==> config.mk <==
export PLATFORM = ihp-sg13g2
export DESIGN_NAME = instr_decoder_pipe
export DESIGN_NICKNAME = d
export VERILOG_FILES = /design/src/rtl/instr_decoder_pipe.sv
export SDC_FILE = /design/constraint.sdc
export NUM_CORES = 1
export LEC_CHECK = 0
export BUFFER_PORTS_ARGS = -buffer_cell sg13g2_buf_2
export CAP_MARGIN = 20
export CORE_MARGIN = 22
export CORE_UTILIZATION = 55
export DETAILED_ROUTE_END_ITERATION = 16
export GPL_ROUTABILITY_DRIVEN = 0
export PLACE_DENSITY = 0.87
export SYNTH_ARGS = -nofsm -noshare
export SYNTH_HDL_FRONTEND = slang
export SYNTH_SLANG_ARGS = --single-unit
==> constraint.sdc <==
create_clock -name clk -period 1.4 [get_ports clk]
set_input_delay 0.28 -clock clk [delete_from_list [all_inputs] [get_ports clk]]
set_output_delay 0.28 -clock clk [all_outputs]
set_load 0.05 [all_outputs]
==> src/rtl/instr_decoder_pipe.sv <==
// rtl/instr_decoder_pipe.sv - pipelined variable-length instruction decoder
//
// Takes instruction words from fetch over in_valid/in_ready. A base word with its
// MSB set (when LONG_EN) waits in a holding register for one extension word. Each
// completed instruction is decoded into a registered bundle that is handed to
// execute over out_valid/out_ready.
//
// Ports:
//   clk, rst_n         clock, asynchronous active-low reset
//   flush              drops the partial instruction and the pending bundle
//   in_word/in_valid/in_ready                  instruction word stream from fetch
//   out_valid/out_ready                        decoded bundle handshake
//   out_opcode/out_ra/out_rb/out_imm/out_long/out_illegal  decoded bundle fields
//   instr_count        number of bundles consumed, wraps
module instr_decoder_pipe #(
    parameter int INSTR_WIDTH = 16,
    parameter int NUM_REGS    = 16,
    parameter int NUM_OPCODES = 64,
    parameter int LONG_EN     = 1,
    parameter int CNT_WIDTH   = 8,
    localparam int REG_IDX_W  = $clog2(NUM_REGS),
    localparam int OPC_W      = INSTR_WIDTH - 2*REG_IDX_W - LONG_EN
) (
    input  logic                   clk,
    input  logic                   rst_n,
    input  logic                   flush,
    input  logic [INSTR_WIDTH-1:0] in_word,
    input  logic                   in_valid,
    output logic                   in_ready,
    output logic                   out_valid,
    input  logic                   out_ready,
    output logic [OPC_W-1:0]       out_opcode,
    output logic [REG_IDX_W-1:0]   out_ra,
    output logic [REG_IDX_W-1:0]   out_rb,
    output logic [INSTR_WIDTH-1:0] out_imm,
    output logic                   out_long,
    output logic                   out_illegal,
    output logic [CNT_WIDTH-1:0]   instr_count
);
    // Bits of a base word that carry opcode and register fields; the long flag
    // (when present) is not needed once the word sits in the holding register.
    localparam int BODY_W = INSTR_WIDTH - LONG_EN;

    typedef enum logic {S_BASE, S_EXT} state_t;

    state_t                 state_q, state_d;
    logic [BODY_W-1:0]      hold_q, hold_d;
    logic                   valid_q, valid_d;
    logic [OPC_W-1:0]       opc_q, opc_d;
    logic [REG_IDX_W-1:0]   ra_q, ra_d;
    logic [REG_IDX_W-1:0]   rb_q, rb_d;
    logic [INSTR_WIDTH-1:0] imm_q, imm_d;
    logic                   long_q, long_d;
    logic                   ill_q, ill_d;
    logic [CNT_WIDTH-1:0]   cnt_q, cnt_d;

    logic              accept;
    logic              is_long;
    logic [BODY_W-1:0] src;
    logic [OPC_W-1:0]  src_opc;

    // Ready depends only on flush and the output stage, never on in_valid.
    assign in_ready = !flush && (!valid_q || out_ready);
    assign accept   = in_valid && in_ready;
    assign is_long  = (LONG_EN != 0) && in_word[INSTR_WIDTH-1];

    // Fields come from the held base word when completing a long instruction.
    assign src     = (state_q == S_EXT) ? hold_q : in_word[BODY_W-1:0];
    assign src_opc = src[BODY_W-1:2*REG_IDX_W];

    always_comb begin
        state_d = state_q;
        hold_d  = hold_q;
        valid_d = valid_q;
        opc_d   = opc_q;
        ra_d    = ra_q;
        rb_d    = rb_q;
        imm_d   = imm_q;
        long_d  = long_q;
        ill_d   = ill_q;
        cnt_d   = cnt_q;

        if (valid_q && out_ready && !flush) begin
            cnt_d = cnt_q + CNT_WIDTH'(1);
        end

        if (flush) begin
            state_d = S_BASE;
            valid_d = 1'b0;
        end else begin
            if (valid_q && out_ready) begin
                valid_d = 1'b0;
            end
            if (accept) begin
                if (state_q == S_BASE && is_long) begin
                    hold_d  = in_word[BODY_W-1:0];
                    state_d = S_EXT;
                end else begin
                    valid_d = 1'b1;
                    opc_d   = src_opc;
                    ra_d    = src[2*REG_IDX_W-1:REG_IDX_W];
                    rb_d    = src[REG_IDX_W-1:0];
                    imm_d   = (state_q == S_EXT) ? in_word : '0;
                    long_d  = (state_q == S_EXT);
                    ill_d   = 32'(src_opc) >= 32'(NUM_OPCODES);
                    state_d = S_BASE;
                end
            end
        end
    end

    always_ff @(posedge clk or negedge rst_n) begin
        if (!rst_n) begin
            state_q <= S_BASE;
            hold_q  <= '0;
            valid_q <= 1'b0;
            opc_q   <= '0;
            ra_q    <= '0;
            rb_q    <= '0;
            imm_q   <= '0;
            long_q  <= 1'b0;
            ill_q   <= 1'b0;
            cnt_q   <= '0;
        end else begin
            state_q <= state_d;
            hold_q  <= hold_d;
            valid_q <= valid_d;
            opc_q   <= opc_d;
            ra_q    <= ra_d;
            rb_q    <= rb_d;
            imm_q   <= imm_d;
            long_q  <= long_d;
            ill_q   <= ill_d;
            cnt_q   <= cnt_d;
        end
    end

    assign out_valid   = valid_q;
    assign out_opcode  = opc_q;
    assign out_ra      = ra_q;
    assign out_rb      = rb_q;
    assign out_imm     = imm_q;
    assign out_long    = long_q;
    assign out_illegal = ill_q;
    assign instr_count = cnt_q;

endmodule

==> results of run 1 <==
state kept, by name, summed over array words and instances (netlist names):
name and cells:
state_q 1, out_ra 4, instr_count 8, out_opcode 7
out_rb 4, out_imm 16, hold_q 15, out_valid 1
out_long 1
power breakdown:
part,switching (W),internal [W]
Sequential,0.000128,0.00263
Combinational,0.000639,0.000346
Clock,0.000464,0.000874
Total,0.00123,0.00385
worst paths after layout:
path,from,endpoint,slack [ns],depth (start not counted)
setup / recovery,out_valid,in_ready,0.16,3
hold / removal,flush,out_valid,0.10,2
setup reg to reg,state_q,out_opcode[3],0.33,4
hold reg to reg,instr_count[7],instr_count[7],0.27,1
max in group asynchronous,rst_n,out_imm[1],0.82,3
min in group asynchronous,rst_n,hold_q[10],0.21,1
cell usage after synthesis:
library cell,count
nor2b_2,2
buf_2,5
nor3_2,1
nand4_1,16
mux2_1,45
nand3b_1,1
buf_8,1
inv_1,21
xnor2_1,4
nor3_1,3
buf_4,1
nor2b_1,3
nor2_1,2
o21ai_1,18
nand3_1,2
a21oi_1,1
nand2b_1,2
dfrbpq_1,57
nand2_1,3
buf_1,7
nor4_1,4
xor2_1,4
routing by layer:
layer   track usage [%]  up-vias  part of all wire, %
Metal2             18.8      791                   59
Metal5                0        -                    0
Metal1                -      954                    -
Metal3             9.63       24                   40
Metal4                0        0                 0.86
through the flow:
| step | area (sq um) | total power, W |
|---|---|---|
| detailed placement | 5230 | 0.00378 |
| global route | 5660 | 0.00525 |
| finish | 5660 | 0.00508 |
| floorplan | 4550 | 0.00344 |
| global placement | 5230 | 0.00375 |
| CTS | 5660 | 0.00512 |
cells by family after synthesis:
logic type      after synthesis  synth area share (%)
xor+xnor                      8                  2.55
mux                          45                  18.0
simple gates                 39                  8.78
compound gates               19                  3.79
flops                        57                  61.4
buf+inv                      35                  5.47
layout make-up:
class                           instances  area, sq um
Clock buffer                           17          392
Clock inverter                          7         38.1
Fill cell                             337         2230
Inverter                               21          114
Multi-Input combinational cell        111         1500
Sequential cell                        57         2790
Timing Repair Buffer                   93          815
worst max-delay path, delay by kind of cell, from the launching register on:
kind / cells / cell delay (ns)
and+or+nand+nor: 2 / 0.28
DFF: 1 / 0.21
buffers and inverters: 1 / 0.14
==> flow_metrics.py, run 1 <==
metrics = {
    "logic_synthesis": {
        "ys_warn_count": 1,
        "syn-num-nets": 224,
        "synth_area_leaders": "dfrbpq_1 (61%), mux2_1 (18%), nand4_1 (3.8%)",
        "syn_inst": 203,
        "synth_area_sq_mm": 0.00455,
        "ys_seq_area_share_pct": 61.4,
        "synth_top_area_cell": "dfrbpq_1",
        "synth_cell_types": 22,
        "synth_seq_cells": 57,
        "postSynthAreaPerCell_sq_um": 22.4,
        "synth_top_area_share_pct": 61.4,
    },
    "setup_path": {
        "cp.required_ns": 1.12,
        "cp_max_fo": 4,
        "critPathArrivalTime_ns": 0.96,
        "worstSetupPathType": "flip-flop to primary output",
        "slowest_delay_ns": 0.21,
        "worstPathCellList": "nor2b_1 -> nor2_1 -> buf_2",
        "cp_slowest_cell": "dfrbpq_1",
        "startpoint_type": "flip-flop",
        "end_kind": "primary output",
    },
    "min_path": {
        "min_path_type": "input pin to flip-flop",
    },
    "routing": {
        "routed_via_density": 5.78,
        "routed-wl-metal4_um": 74,
        "ant_nets": 0,
        "metal3_wirelength_um": 3450,
        "vias": 1769,
        "drc_errors": 0,
        "drt-total-wl_um": 8560,
        "wl_metal2_um": 5030,
        "dr.pass1.iters": 4,
        "first_iter_violations": 72,
        "wl_per_cell_um": 28.0,
    },
    "global_routing": {
        "antenna_found_initial": 0,
        "grt_overflow_total": 0,
        "grt_pass1_vias": 1847,
        "grt_max_degree": 17,
        "grt_pass1_wl_um": 12800,
        "grt_usage_pct": 6.82,
    },
    "clock_tree": {
        "ctsResizeCount": 0,
        "numCtsBuffers": 17,
        "clk_latency_ns": 0.33,
        "cts_root_buffer": "buf_4",
        "numClockSinks": 57,
        "tritoncts": "done",
        "postCtsSetupBuffers": 0,
        "cts_hold_buf": 0,
        "clk_pin_slew_worst_paths_ns": 0.03,
        "h-tree-depth": 4,
        "clockBufferDepth": 2,
    },
    "layout": {
        "instances_no_fill": 306,
        "antenna-diode-count": 0,
        "drive_gt1_share_pct": 29.1,
        "nets": 322,
        "layout_common_cells": "buf_2 (68), dfrbpq_1 (57), mux2_1 (45)",
        "area_growth_pct": 24.4,
        "final_util_pct": 71.7,
        "layout.cells.most_common": "buf_2",
    },
    "die": {
        "boundaryPins": 64,
        "num_rows": 23,
        "core_sq_mm": 0.00789,
        "start_util_pct": 57.6,
        "die_x_um": 135,
        "tap_cells": 0,
        "die_area_sq_mm": 0.0182,
        "fp.dieH_um": 135,
    },
    "timing": {
        "worst_slack_ns": 0.159,
        "fmax_mhz": 806,
        "tightest_slew_ns": 0.260,
        "hold_violations": 0,
        "setup_viol": 0,
        "fin_tns_setup_ns": 0,
        "skew_ns": 0.00417,
        "slew_violations": 0,
        "rsz0062_at_grt": "no",
        "layout_worst_path_cycle_share_pct": 88.7,
        "drv_fanout": 1,
        "relSlewSlack_pct": 89.6,
        "min_period_ns": 1.24,
        "holdWs_ns": 0.105,
    },
    "placed_design": {
        "hpwl_um": 6600,
        "dp.cells": 282,
        "pre_cts_slack_ns": 0.163,
        "portBuffers": 63,
    },
    "job": {
        "cap_violations": 0,
    },
    "pwr": {
        "irDropWorstVdd_mv": 6.34,
        "power.density_mw_per_mm2": 899,
        "p_leak_nw": 183,
    },
    "run_status": {
        "failed_checks": "fanout limit",
        "status": "finished, violations left",
    },
}
No activity file was read; power rests on OpenSTA's default activity.
==> run 2: changes to the inputs <==
==> constraint.sdc (replaced) <==
create_clock -name clk -period 1.4 [get_ports clk]
set_input_delay 0.07 -clock clk [delete_from_list [all_inputs] [get_ports clk]]
set_output_delay 0.07 -clock clk [all_outputs]
set_load 0.05 [all_outputs]
==> run 2 against run 1 <==
The flow still finishes with violations (fanout limit). Clock-buffer cell count unchanged. Sequential share of layout area shrank 2.0 points. Non-clock buffer count is 14 higher. Via count rose by 7.8%. Clock skew increased by 0.00071 ns. Core utilization grew 3.1 points. Cell count increased by 4.6%. Largest power group unchanged.
==> flow_metrics.py, run 2 (synthesis gave the netlist of run 1 again) <==
metrics = {
    "setup_path": {
        "critPathArrivalTime_ns": 1.45,
        "end_kind": "flip-flop",
        "slowest_delay_ns": 0.36,
        "cp.required_ns": 1.61,
        "startpoint_type": "input pin",
        "critPathTopFamily": "buffers and inverters",
        "cp_max_fo": 8,
        "cp_slowest_cell": "dlygate4sd3_1",
        "worstPathBufferInverterCount": 3,
        "worstPathCellList": "dlygate4sd3_1 -> buf_2 -> nand2b_1 -> nor3_2 -> buf_1 -> mux2_1",
        "worstSetupPathType": "input pin to flip-flop",
    },
    "die": {
        "die_area_sq_mm": 0.0182,
        "boundaryPins": 64,
        "start_util_pct": 57.6,
        "fp.dieH_um": 135,
        "core_sq_mm": 0.00789,
        "num_rows": 23,
        "tap_cells": 0,
        "die_x_um": 135,
    },
    "routing": {
        "routed_via_density": 5.96,
        "wl_metal2_um": 5100,
        "ant_nets": 0,
        "routed-wl-metal4_um": 206,
        "drc_errors": 0,
        "wl_per_cell_um": 28.0,
        "first_iter_violations": 53,
        "metal3_wirelength_um": 3670,
        "vias": 1907,
        "drt-total-wl_um": 8970,
        "dr.pass1.iters": 4,
    },
    "global_routing": {
        "grt_usage_pct": 7.20,
        "antenna_found_initial": 0,
        "grt_max_degree": 17,
        "grt_overflow_total": 0,
        "grt_pass1_vias": 1998,
        "grt_pass1_wl_um": 13700,
    },
    "layout": {
        "multi_input_area_sq_mm": 0.00150,
        "nets": 336,
        "layout.cells.most_common": "buf_2",
        "drive_gt1_share_pct": 26.6,
        "largest_reg_flops": 16,
        "seq_area_sq_mm": 0.00279,
        "layout_common_cells": "buf_2 (65), dfrbpq_1 (57), mux2_1 (45)",
        "area_growth_pct": 29.8,
        "final_util_pct": 74.8,
        "fillers": 327,
        "antenna-diode-count": 0,
    },
    "timing": {
        "fmax_mhz": 808,
        "tightest_slew_ns": 0.326,
        "skew_ns": 0.00488,
        "setup_viol": 0,
        "drv_fanout": 1,
        "min_period_ns": 1.24,
        "holdWs_ns": 0.0633,
        "slew_violations": 0,
        "layout_worst_path_cycle_share_pct": 88.4,
        "rsz0062_at_grt": "no",
        "fin_tns_setup_ns": 0,
        "hold_violations": 0,
        "relSlewSlack_pct": 87.0,
    },
    "clock_tree": {
        "clk_pin_slew_worst_paths_ns": 0.03,
        "clk_latency_ns": 0.33,
        "numCtsBuffers": 17,
        "h-tree-depth": 4,
        "tritoncts": "done",
        "clockBufferDepth": 2,
        "cts_root_buffer": "buf_4",
        "numClockSinks": 57,
        "ctsResizeCount": 0,
    },
    "run_status": {
        "status": "finished, violations left",
        "failed_checks": "fanout limit",
    },
    "min_path": {
        "min_path_type": "input pin to flip-flop",
    },
    "pwr": {
        "p_leak_nw": 173,
        "irDropWorstVdd_mv": 3.80,
        "total_power_w": 0.00514,
        "power.density_mw_per_mm2": 871,
    },
    "placed_design": {
        "portBuffers": 63,
        "hpwl_um": 6670,
    },
    "job": {
        "cap_violations": 0,
    },
}
==> run 2: cell count changes in the layout (fill, tap and decap cells not counted), sizes merged <==
cell         delta
buf             -4
dlygate4sd3    +18
==> run 2: per-layer routing <==
layer	track usage, %	vias to the layer above	part of all wire (%)
Metal5	0	-	0
Metal4	0	0	2.3
Metal3	10.3	31	41
Metal2	19.8	896	57
Metal1	-	980	-
==> run 2: what timing repair did <==
item | 4_1_cts | 5_1_grt
endpoints found under the hold margin | 37 | 0
setup buffers | 0 | 0
hold buffers | 18 | 0
==> run 2: cell type report <==
type / count / share of cell area, %
inverters: 21 / 1.94
repair buffers: 107 / 17.9
clock buffers: 17 / 6.64
flip-flops and latches: 57 / 47.3
clock inverters: 7 / 0.646
multi-input cells: 111 / 25.5
==> run 2: path summary, 6_finish.rpt <==
| path | start | endpoint | slack (ns) | cells past startpoint |
|---|---|---|---|---|
| min in group asynchronous | rst_n | out_imm[6] | 0.31 | 2 |
| max | flush | out_rb[2] | 0.16 | 6 |
| max reg2reg | state_q | out_rb[2] | 0.20 | 4 |
| min reg2reg | instr_count[7] | instr_count[7] | 0.28 | 1 |
| max in group asynchronous | rst_n | hold_q[3] | 0.58 | 4 |
| min | in_valid | out_imm[1] | 0.06 | 4 |
==> run 2: stage by stage <==
stage	setup slack (ns)	instances	area [sq um]
floorplan	0.361	203	4550
global placement	0.257	278	5170
detailed placement	0.214	278	5170
CTS	0.179	320	5900
global route	0.0958	320	5900
finish	0.162	320	5900
==> run 2: power by group <==
| group | internal, W | switching [W] |
|---|---|---|
| Clock | 0.000874 | 0.000479 |
| Sequential | 0.00263 | 0.000130 |
| Combinational | 0.000369 | 0.000651 |
==> run 2: worst min-delay path, delay by kind of cell <==
family | cells | cell delay, ns
buf+inv | 1 | 0.06
compound gates | 1 | 0.04
simple gates | 2 | 0.19
